`src/rtl/hazard_control_unit.sv`:
```
// rtl/hazard_control_unit.sv - pipeline stall/flush controller: load-use, branch flush, dmem wait freeze
// Optional build macro: HAZARD_PERF_CNT_EN adds perf_stall_cycles / perf_flushes counters.
module hazard_control_unit #(
    parameter int MEM_TIMEOUT = 255,
    parameter int TMO_W       = $clog2(MEM_TIMEOUT + 1),
    parameter int PERF_W      = 32
) (
    input  logic             clk,
    input  logic             rst_n,
    input  logic [4:0]       id_rs1_addr,
    input  logic [4:0]       id_rs2_addr,
    input  logic             id_uses_rs1,
    input  logic             id_uses_rs2,
    input  logic             ex_mem_read,
    input  logic [4:0]       ex_rd_addr,
    input  logic             ex_branch_taken,
    input  logic             mem_req,
    input  logic             mem_ready,
    output logic             stall_pc,
    output logic             stall_if_id,
    output logic             flush_if_id,
    output logic             stall_id_ex,
    output logic             flush_id_ex,
    output logic             stall_ex_mem,
    output logic             bubble_mem_wb,
    output logic             mem_timeout
`ifdef HAZARD_PERF_CNT_EN
    ,
    output logic [PERF_W-1:0] perf_stall_cycles,
    output logic [PERF_W-1:0] perf_flushes
`endif
);

    typedef enum logic [0:0] {RUN, MEM_WAIT} state_t;

    localparam logic [TMO_W-1:0] TMO_MAX = TMO_W'(MEM_TIMEOUT);

    state_t            state_q, state_d;
    logic [TMO_W-1:0]  wait_cnt_q;
    logic              tmo_q;
    logic              mem_wait;
    logic              load_use;
    logic              tmo_hit;

    assign mem_wait = mem_req && !mem_ready;
    assign load_use = ex_mem_read && (ex_rd_addr != 5'd0) &&
                      ((id_uses_rs1 && (id_rs1_addr == ex_rd_addr)) ||
                       (id_uses_rs2 && (id_rs2_addr == ex_rd_addr)));
    assign tmo_hit  = mem_wait && (wait_cnt_q == TMO_MAX);

    always_ff @(posedge clk or negedge rst_n) begin
        if (!rst_n) begin
            state_q    <= RUN;
            wait_cnt_q <= '0;
            tmo_q      <= 1'b0;
        end else begin
            state_q <= state_d;
            // counts every frozen cycle including the first, so the Nth wait cycle sees N-1
            if (!mem_wait) begin
                wait_cnt_q <= '0;
            end else if (wait_cnt_q != TMO_MAX) begin
                wait_cnt_q <= wait_cnt_q + 1'b1;
            end
            if (tmo_hit) begin
                tmo_q <= 1'b1;
            end
        end
    end

    always_comb begin
        state_d = state_q;
        case (state_q)
            RUN:      if (mem_wait)  state_d = MEM_WAIT;
            MEM_WAIT: if (mem_ready) state_d = RUN;
            default:  state_d = RUN;
        endcase
    end

    // outputs are gated by rst_n so an asserted reset silences them immediately
    always_comb begin
        stall_pc      = 1'b0;
        stall_if_id   = 1'b0;
        flush_if_id   = 1'b0;
        stall_id_ex   = 1'b0;
        flush_id_ex   = 1'b0;
        stall_ex_mem  = 1'b0;
        bubble_mem_wb = 1'b0;
        mem_timeout   = 1'b0;
        if (rst_n) begin
            if (mem_wait) begin
                stall_pc      = 1'b1;
                stall_if_id   = 1'b1;
                stall_id_ex   = 1'b1;
                stall_ex_mem  = 1'b1;
                bubble_mem_wb = 1'b1;
            end else if (ex_branch_taken) begin
                flush_if_id = 1'b1;
                flush_id_ex = 1'b1;
            end else if (load_use) begin
                stall_pc    = 1'b1;
                stall_if_id = 1'b1;
                flush_id_ex = 1'b1;
            end
            mem_timeout = tmo_q || tmo_hit;
        end
    end

`ifdef HAZARD_PERF_CNT_EN
    logic branch_honoured;
    assign branch_honoured = ex_branch_taken && !mem_wait;

    always_ff @(posedge clk or negedge rst_n) begin
        if (!rst_n) begin
            perf_stall_cycles <= '0;
            perf_flushes      <= '0;
        end else begin
            if (stall_pc)        perf_stall_cycles <= perf_stall_cycles + 1'b1;
            if (branch_honoured) perf_flushes      <= perf_flushes + 1'b1;
        end
    end
`endif

endmodule

```
`config.mk`:
```
export PLATFORM = asap7
export DESIGN_NAME = hazard_control_unit
export DESIGN_NICKNAME = d
export VERILOG_FILES = /design/src/rtl/hazard_control_unit.sv
export SDC_FILE = /design/constraint.sdc
export NUM_CORES = 1
export LEC_CHECK = 0
export ABC_AREA = 1
export BUFFER_PORTS_ARGS = -buffer_cell BUFx2_ASAP7_75t_R
export CAP_MARGIN = 40
export CORE_UTILIZATION = 45
export CORNER = TC
export DETAILED_ROUTE_END_ITERATION = 10
export GPL_TIMING_DRIVEN = 0
export PLACE_DENSITY = 0.8
export SYNTH_ARGS = -nofsm -noshare
export SYNTH_HDL_FRONTEND = slang
export SYNTH_SLANG_ARGS = --single-unit
export TNS_END_PERCENT = 1
```
`constraint.sdc`:
```
# times in ps, capacitances in fF
create_clock -name clk -period 585 [get_ports clk]
set_input_delay 29.25 -clock clk [delete_from_list [all_inputs] [get_ports clk]]
set_output_delay 29.25 -clock clk [all_outputs]
set_load 3 [all_outputs]
```
==> results of run 1 <==
-- sequential cells by signal, indices dropped and copies added, names as in the netlist --
name / flops
tmo_q: 1
wait_cnt_q: 8
-- per-stage QoR --
step	instance area (um^2)	total power, mW	hold WS, ps	util [%]
floorplan	11.9	0.0197	8.09	-
global placement	15.1	0.0247	33.8	61.9
detailed placement	15.1	0.0248	33.8	61.9
CTS	15.5	0.0377	4.59	63.4
global route	15.5	0.0391	3.36	63.4
finish	15.5	0.0374	4.62	63.4
-- cells by family (layout without fill, tap and decap cells) --
group,count (synthesis),count (layout),share of synthesized area [%]
buffers and inverters,20,55,8.35
DFF,9,9,29.6
other,1,9,0.380
xor gates and xnor gates,11,11,15.3
AOI/OAI and AO/OA,16,16,15.8
and+or+nand+nor,29,29,30.5
-- metal layers --
metal	vias to the layer above	wire length, um	track usage [%]
M5	0	10	1.71
M3	46	88	10.4
M4	17	18	2.92
M2	449	71	10.7
M7	-	0	0
M6	0	0	0
M1	338	-	-
-- critical path: stages, from the launching register on --
cell	delay (ps)
DFFASRHQNx1	76
NOR2x2	29
NAND3x2	26
NOR3x2	24
NAND3x2	38
AOI21x1	16
BUFx2	26
-- repair_timing --
action | in CTS | in global routing
setup buffers | 0 | 0
hold buffers | 1 | 0
hold endpoints to repair | 9 | 0
-- cell usage after synthesis --
master        n
AOI21x1       4
AND3x1        2
AND2x2        1
OR4x1         1
XNOR2x2       8
NOR2x1        7
NOR3x2        1
AO21x1        2
OAI21x1       8
NAND2x1      10
NAND3x2       2
AOI22x1       1
TIEHIx1       1
INVx1        17
NAND3x1       3
DFFASRHQNx1   9
BUFx2         3
NOR2x2        1
XOR2x2        3
NOR3x1        1
OA21x2        1
-- final cells by class --
type	count	area share, %
Multi-Input combinational cell	56	45.9
Sequential cell	9	22.1
Timing Repair Buffer	31	14.6
Tap cell	36	6.79
Inverter	17	4.81
Tie cell	9	2.54
Clock buffer	4	1.89
Buffer	3	1.41
-- layout by cell type, fill, tap and decap left out --
master / instances
AND3x1: 2
AOI21x1: 4
AND2x2: 1
DFFASRHQNx1: 9
NAND3x2: 2
INVx1: 17
XNOR2x2: 8
OR4x1: 1
OAI21x1: 8
NOR3x1: 1
TIEHIx1: 9
NOR2x1: 7
AOI22x1: 1
NOR3x2: 1
XOR2x2: 3
NAND2x1: 10
OA21x2: 1
NAND3x1: 3
BUFx2: 38
NOR2x2: 1
AO21x1: 2
-- power by group --
group / internal, mW / switching [mW]
combinational: 0.00628 / 0.00700
clock: 0.00690 / 0.00595
sequential: 0.0110 / 0.000288
total: 0.0242 / 0.0132
-- worst max path at each step --
stage | start | endpoint | slack (ps) | cells after the start
6_report | wait_cnt_q[0] | mem_timeout | 279 | 6
4_1_cts | wait_cnt_q[0] | mem_timeout | 279 | 6
3_3_place_gp | wait_cnt_q[0] | mem_timeout | 327 | 6
5_1_grt | wait_cnt_q[0] | mem_timeout | 266 | 6
2_1_floorplan | wait_cnt_q[0] | mem_timeout | 353 | 5
3_5_place_dp | wait_cnt_q[0] | mem_timeout | 323 | 6
==> flow_summary.toml, run 1 <==
[timing]
finalMaxSlewViolations = 0
fin_crit_ps = 306
rsz0062_at_grt = "no"
relSlewSlack_pct = 80.4
period_share_pct = 52.2
finalClockSkew_ps = 2.46
setup_tns_ps = 0
final-hold-violation-count = 0
tightest_slew_ps = 62.6
setup_slack_ps = 279
setup-violations-final = 0
max_freq_ghz = 3.27

[worst_setup_path]
crit_required_ps = 556
cp-end-kind = "output pin"
reg2reg_depth = 5
worstPathArrival_ps = 276
crit_fanout = 8
critPathKind = "reg -> out"
startpoint_type = "register"
r2r-end = "wait_cnt_q[3]"
reg2reg_slack_ps = 363
timing.rr.start = "wait_cnt_q[0]"

[placement]
place_ws_ps = 323
hpwlAfterDp_um = 174
io_buffers = 30
gp_congestion = 0.490
post-place-cells = 160

[floorplanning]
die_y_um = 7.06
start_util_pct = 47.2
core_um2 = 24.4
row_count = 18
ioPinCount = 31
fp.dieArea_um2 = 49.8
die_w_um = 7.06

[finish]
multi_input_area_um2 = 7.10
fill_cells = 146
area_growth_syn_to_layout_pct = 34.3
fin_cells = 165
nets = 153
register_area_um2 = 3.41
antenna_cells = 0
drive_above_1_share_pct = 42.6

[yosys]
yosysTopAreaCell = "DFFASRHQNx1"
synth.top_cell.area_share_pct = 29.6
synth_area_um2 = 11.5
synth_area_leaders = "DFFASRHQNx1, XNOR2x2, OAI21x1"
syn-mean-instance-area_um2 = 0.134
ys.warnings.count = 1
syn-instance-count = 86
ys_types = 21
ys_ff_latch = 9
synth-seq-area-share_pct = 29.6

[clocking]
cts_resized = 0
numClockSinks = 9
htree_levels = 1
insertion_delay_ps = 38
cts_tree = "built"
cts_buffers = 3
clock_path_buffers = 2
cts-root-buf = "BUFx2"
clkTransAtPathRegs_ps = 17

[detailed_routing]
ant_nets = 0
drc_errors = 0
drt_wl_total_um = 189
wire_per_inst_um = 1.15
drt-initial-drc-count = 17
drt-pass1-iter-count = 2
via_per_inst = 5.15
via_count = 850

[job]
max_cap_violations = 0

[outcome]
outcome = "finished, final reports clean"

[grt]
grt_overflow = 0
grt_pass1_vias = 893
grt_pass1_wl_um = 341
grt_max_degree = 13
track_usage_pct = 5.24

[min_path]
worstHoldPathType = "in -> async"

[power]
p_leak_nw = 10.4
cellPowerDensity_nw_per_um2 = 2420
ir_worst_vdd_mv = 1.08
(Power assumes the default switching activity.)
==> run 2: changes to the inputs <==
- ABC_AREA: 1 -> 0
- CORE_UTILIZATION: 45 -> 44
- PLACE_DENSITY: 0.8 -> 0.83
- clock period: 585 -> 250 ps (I/O delays scaled with it)
==> run 2 against run 1 <==
Effect of this change:
- sequential power is 130% higher
- cell area is 3.7% lower
- the run now ends with negative setup slack unresolved
- die area decreased by 6.1%
==> flow_summary.toml, run 2 <==
[timing]
finalMaxSlewViolations = 0
tightest_slew_ps = 66.0
final-hold-violation-count = 0
fin_crit_ps = 267
setup-violations-final = 3
setup_tns_ps = -21.2
period_share_pct = 107
relSlewSlack_pct = 79.4
rsz0062_at_grt = "yes"
max_freq_ghz = 3.74
finalClockSkew_ps = 2.11
setup_slack_ps = -17.4

[grt]
grt_max_degree = 10
grt_overflow = 0
grt_pass1_wl_um = 396
track_usage_pct = 6.57
grt_pass1_vias = 931

[floorplanning]
die_w_um = 6.84
start_util_pct = 46.7
ioPinCount = 31
core_um2 = 22.1
die_y_um = 6.84
fp.dieArea_um2 = 46.8
row_count = 17

[worst_setup_path]
r2r-end = "wait_cnt_q[1]"
critPathKind = "reg -> out"
crit_required_ps = 238
startpoint_type = "register"
timing.rr.start = "wait_cnt_q[0]"
worstPathArrival_ps = 255
reg2reg_slack_ps = -2
reg2reg_depth = 5
crit_fanout = 2
cp-end-kind = "output pin"

[job]
max_cap_violations = 0

[yosys]
synth_area_leaders = "DFFASRHQNx1, XNOR2x2, AND3x1"
ys.warnings.count = 1
synth.top_cell.area_share_pct = 33.1
ys_types = 23
syn-mean-instance-area_um2 = 0.136
syn-instance-count = 76
ys.flop_type = "DFFASRHQNx1"
synthXorXnorAreaFrac_pct = 17.1
netlist_top_cells_count = "XNOR2x2, DFFASRHQNx1, AND3x1"
ys_ff_latch = 9
synthArstFlopShare_pct = 100
yosys.area_share.simple_pct = 23.6
synth-compound-area-share_pct = 19.7
yosys.area_share.adder_pct = 0
synth_comb_area_leader = "simple AND/OR/NAND/NOR gates"
yosysTopAreaCell = "DFFASRHQNx1"
synth-seq-area-share_pct = 33.1
yosysMostFrequentCell = "XNOR2x2"
synth_area_um2 = 10.3

[detailed_routing]
drt_wl_total_um = 235
drt-initial-drc-count = 1
wire_per_inst_um = 1.46
drt-pass1-iter-count = 2
ant_nets = 0
via_count = 899
via_per_inst = 5.58
drc_errors = 0

[finish]
largestRegisters = "wait_cnt_q x8, tmo_q x1"
area_growth_syn_to_layout_pct = 44.6
largest_reg_flops = 8
regMostFlops = "wait_cnt_q"
fill_cells = 128
fin_util_pct = 67.5
drive_above_1_share_pct = 52.8
final_common_cell = "BUFx2"
nets = 151
antenna_cells = 0
layout_common_cells = "BUFx2, XNOR2x2, DFFASRHQNx1, TIEHIx1, BUFx3"

[min_path]
worstHoldPathType = "in -> async"

[clocking]
clkTransAtPathRegs_ps = 18
clock_path_buffers = 2
cts-root-buf = "BUFx2"
insertion_delay_ps = 39
numClockSinks = 9
htree_levels = 1
cts_tree = "built"
cts_buffers = 3

[power]
netSwitchingFraction_pct = 32.6
cellPowerDensity_nw_per_um2 = 5900
p_leak_nw = 11.7
ir_worst_vdd_mv = 1.84
intPower_mw = 0.0592
p_clk_share_pct = 35.8
pwr-share-comb_pct = 34.6
p_sw_mw = 0.0287
pwr-share-seq_pct = 29.6

[placement]
io_buffers = 30
gp_congestion = 0.475
hpwlAfterDp_um = 181

[outcome]
outcome = "complete, but fails checks"
violations = "negative setup slack"
run 2: changes by cell type in the layout (fill, tap and decap cells not counted), moves of 5 or more:
cell / before / now
INVx1: 17 / 6
BUFx3: 0 / 8
NAND2x1: 10 / 2
AND3x1: 2 / 7
run 2: area by class of cell:
cell class                      instances  area (um^2)  area share [%]
Buffer                                  3        0.219            1.47
Tie cell                                9        0.394            2.64
Inverter                                6        0.262            1.76
Sequential cell                         9         3.41            22.9
Clock buffer                            4        0.292            1.96
Multi-Input combinational cell         56         6.23            41.8
Tap cell                               34        0.991            6.65
Timing Repair Buffer                   40         3.11            20.8
run 2: worst max path at each step:
stage | from | endpoint | slack (ps) | depth (start not counted)
final | wait_cnt_q[1] | mem_timeout | -17 | 5
after global routing | wait_cnt_q[0] | mem_timeout | -23 | 5
after CTS | wait_cnt_q[2] | mem_timeout | -27 | 6
after detailed placement | wait_cnt_q[0] | mem_timeout | -29 | 6
after global placement | wait_cnt_q[0] | mem_timeout | -27 | 6
after floorplan | wait_cnt_q[0] | wait_cnt_q[2] | -10 | 5
run 2: per-layer routing:
layer	wire length [um]	up-vias	track usage [%]
M1	-	356	-
M7	0	-	0
M3	118	68	13.6
M6	0	0	0
M4	25	20	2.32
M2	76	455	12.4
M5	15	0	3.85
run 2: power groups by stage:
stage	clock, mW	combinational, mW	sequential [mW]
2_1_floorplan	0	0.0167	0.0270
3_3_place_gp	0	0.0279	0.0271
3_5_place_dp	0	0.0284	0.0272
4_1_cts	0.0314	0.0306	0.0260
5_1_grt	0.0334	0.0319	0.0260
6_report	0.0315	0.0304	0.0260
run 2: critical path, stage by stage (launching register included):
cell,delay (ps)
DFFASRHQNx1,63
OR5x1,54
OR3x1,39
OAI21x1,20
AND2x4,23
BUFx6f,16
run 2: timing repair:
action,in CTS,in global routing
endpoints found under the setup margin,6,6
hold endpoints to repair,9,0
resized for setup,3,0
setup buffers,7,1
pin swaps,2,4
hold buffers,2,0
run 2: kinds of logic (layout without fill, tap and decap cells):
logic type | count (synthesis) | in the layout
AND/OR/NAND/NOR | 26 | 26
other | 1 | 9
flip-flops | 9 | 9
XOR/XNOR | 11 | 11
buffers and inverters | 10 | 53
AO/OA/AOI/OAI | 19 | 19
run 2: per-stage QoR:
| stage | area [um^2] | setup WS (ps) | total power [mW] | cells | hold WS (ps) |
|---|---|---|---|---|---|
| floorplan | 10.7 | -10.1 | 0.0438 | 84 | -8.66 |
| global placement | 13.8 | -26.8 | 0.0551 | 148 | 18.5 |
| detailed placement | 13.8 | -28.7 | 0.0555 | 148 | 18.7 |
| CTS | 15.0 | -26.5 | 0.0880 | 161 | 11.8 |
| global route | 14.9 | -22.7 | 0.0912 | 161 | 9.54 |
| finish | 14.9 | -17.4 | 0.0879 | 161 | 9.55 |
==> run 3: changes to the inputs <==
- CELL_PAD_IN_SITES_DETAIL_PLACEMENT: unset -> 2
- CELL_PAD_IN_SITES_GLOBAL_PLACEMENT: unset -> 2
- CORE_UTILIZATION: 44 -> 27
==> run 3 against run 2 <==
Effect of this change:
- the run still ends with negative setup slack unresolved
- power grew 0.65%
- register-to-register slack gained 2 ps
- critical path depth is the same
- non-clock buffer count grew 2
- first-iteration DRC count grew to 7.0 times the previous value
- core utilization shrank 25 points
- clock power is essentially flat
- global-route usage shrank 1.2 points
- worst hold slack gained 2.4 ps
- count of clock-buffer cells in the layout is the same
- largest power group unchanged
==> flow_summary.toml, run 3 (synthesis gave the netlist of run 2 again) <==
[outcome]
outcome = "complete, but fails checks"
violations = "negative setup slack"

[finish]
drive_above_1_share_pct = 53.5
largestRegisters = "wait_cnt_q x8, tmo_q x1"
antenna_cells = 0
final_common_cell = "BUFx2"
fin_util_pct = 42.4
fill_cells = 261
area_growth_syn_to_layout_pct = 49.1
nets = 153
layout_common_cells = "BUFx2, XNOR2x2, BUFx3"
regMostFlops = "wait_cnt_q"
largest_reg_flops = 8

[min_path]
worstHoldPathType = "in -> async"

[grt]
grt_pass1_wl_um = 441
grt_pass1_vias = 977
grt_max_degree = 10
track_usage_pct = 5.37
grt_overflow = 0

[floorplanning]
core_um2 = 36.2
die_y_um = 8.18
fp.dieArea_um2 = 66.9
ioPinCount = 31
start_util_pct = 28.4
die_w_um = 8.18
row_count = 22

[worst_setup_path]
startpoint_type = "register"
critPathTopFamily = "simple AND/OR/NAND/NOR gates"
critPathKind = "reg -> out"
reg2reg_slack_ps = -0.6
crit_required_ps = 238
crit_chain = "OR5x1 > OR3x1 > OAI21x1 > AND2x4 > BUFx6f"
cp-end-kind = "output pin"
cpMaxStageDelayCell = "DFFASRHQNx1"
crit_start = "wait_cnt_q[0]"
timing.rr.start = "wait_cnt_q[0]"
crit_fanout = 2
worstPathArrival_ps = 253
worst-path-buf-inv = 1
max_stage_delay_ps = 64

[timing]
relSlewSlack_pct = 79.3
fin_crit_ps = 265
setup_slack_ps = -15.2
tightest_slew_ps = 66.2
finalClockSkew_ps = 2.57
max_freq_ghz = 3.77
period_share_pct = 106
rsz0062_at_grt = "yes"
finalMaxSlewViolations = 0
setup-violations-final = 2
final-hold-violation-count = 0
hold_ws_ps = 11.9
setup_tns_ps = -15.8

[clocking]
cts_buffers = 3
clock_path_buffers = 2
cts-root-buf = "BUFx2"
cts_tree = "built"
clkTransAtPathRegs_ps = 19
insertion_delay_ps = 39
htree_levels = 1
numClockSinks = 9

[detailed_routing]
via_count = 910
drt_wl_total_um = 276
drc_errors = 0
via_per_inst = 5.26
drt-initial-drc-count = 7
wire_per_inst_um = 1.60
ant_nets = 0
drt-pass1-iter-count = 2

[power]
ir_worst_vdd_mv = 1.36
cellPowerDensity_nw_per_um2 = 5760
p_leak_nw = 12.1

[job]
max_cap_violations = 0

[placement]
io_buffers = 30
gp_congestion = 0.473
hpwlAfterDp_um = 218
run 3: repair_timing:
action	in CTS	in global routing
pin swaps	2	4
gates cloned	0	0
endpoints found under the hold margin	9	0
gates resized for setup	3	0
setup buffers	8	2
setup endpoints to repair	8	6
hold buffers	2	0
run 3: layout make-up:
| cell class | count | area, um^2 | share of cell area, % |
|---|---|---|---|
| multi-input cells | 56 | 6.23 | 40.5 |
| flip-flops and latches | 9 | 3.41 | 22.2 |
| repair buffers | 42 | 3.28 | 21.3 |
| well taps | 44 | 1.28 | 8.35 |
| tie cells | 9 | 0.394 | 2.56 |
| clock buffers | 4 | 0.292 | 1.90 |
| inverters | 6 | 0.262 | 1.71 |
| plain buffers | 3 | 0.219 | 1.42 |
run 3: metal layers:
| metal | GRT usage, % | wire, um |
|---|---|---|
| M7 | 0 | 0 |
| M6 | 0 | 0 |
| M5 | 3.77 | 29 |
| M4 | 1.67 | 14 |
| M3 | 10.6 | 130 |
| M2 | 10.4 | 101 |
run 3: worst reg2reg max path, stage delays in order, from the launching register on:
cell and delay (ps):
DFFASRHQNx1 64, OR5x1 53, OR3x1 38, BUFx3 31
OA211x2 34, AO21x2 26
run 3: where the power goes:
part	internal [mW]	leakage, nW	switching, mW
registers	0.0257	1.35	0.000290
clock network	0.0162	0.273	0.0154
logic	0.0176	10.5	0.0133
total	0.0595	12.1	0.0290
run 3: metrics by stage:
step	worst slack, ps	area [um^2]	power, mW	cells
after global placement	-30.6	14.1	0.0554	158
after global routing	-21.8	15.4	0.0918	173
after detailed placement	-31.1	14.1	0.0558	158
after floorplan	-10.1	10.7	0.0438	84
after CTS	-28.5	15.3	0.0891	172
final	-15.2	15.4	0.0885	173
run 3: path summary, 6_finish.rpt:
path                                  to  depth (start not counted)
setup / recovery             mem_timeout                          5
hold / removal             wait_cnt_q[1]                          3
setup reg to reg           wait_cnt_q[2]                          5
hold reg to reg            wait_cnt_q[7]                          1
max in group asynchronous          tmo_q                          3
min in group clk           wait_cnt_q[6]                          3
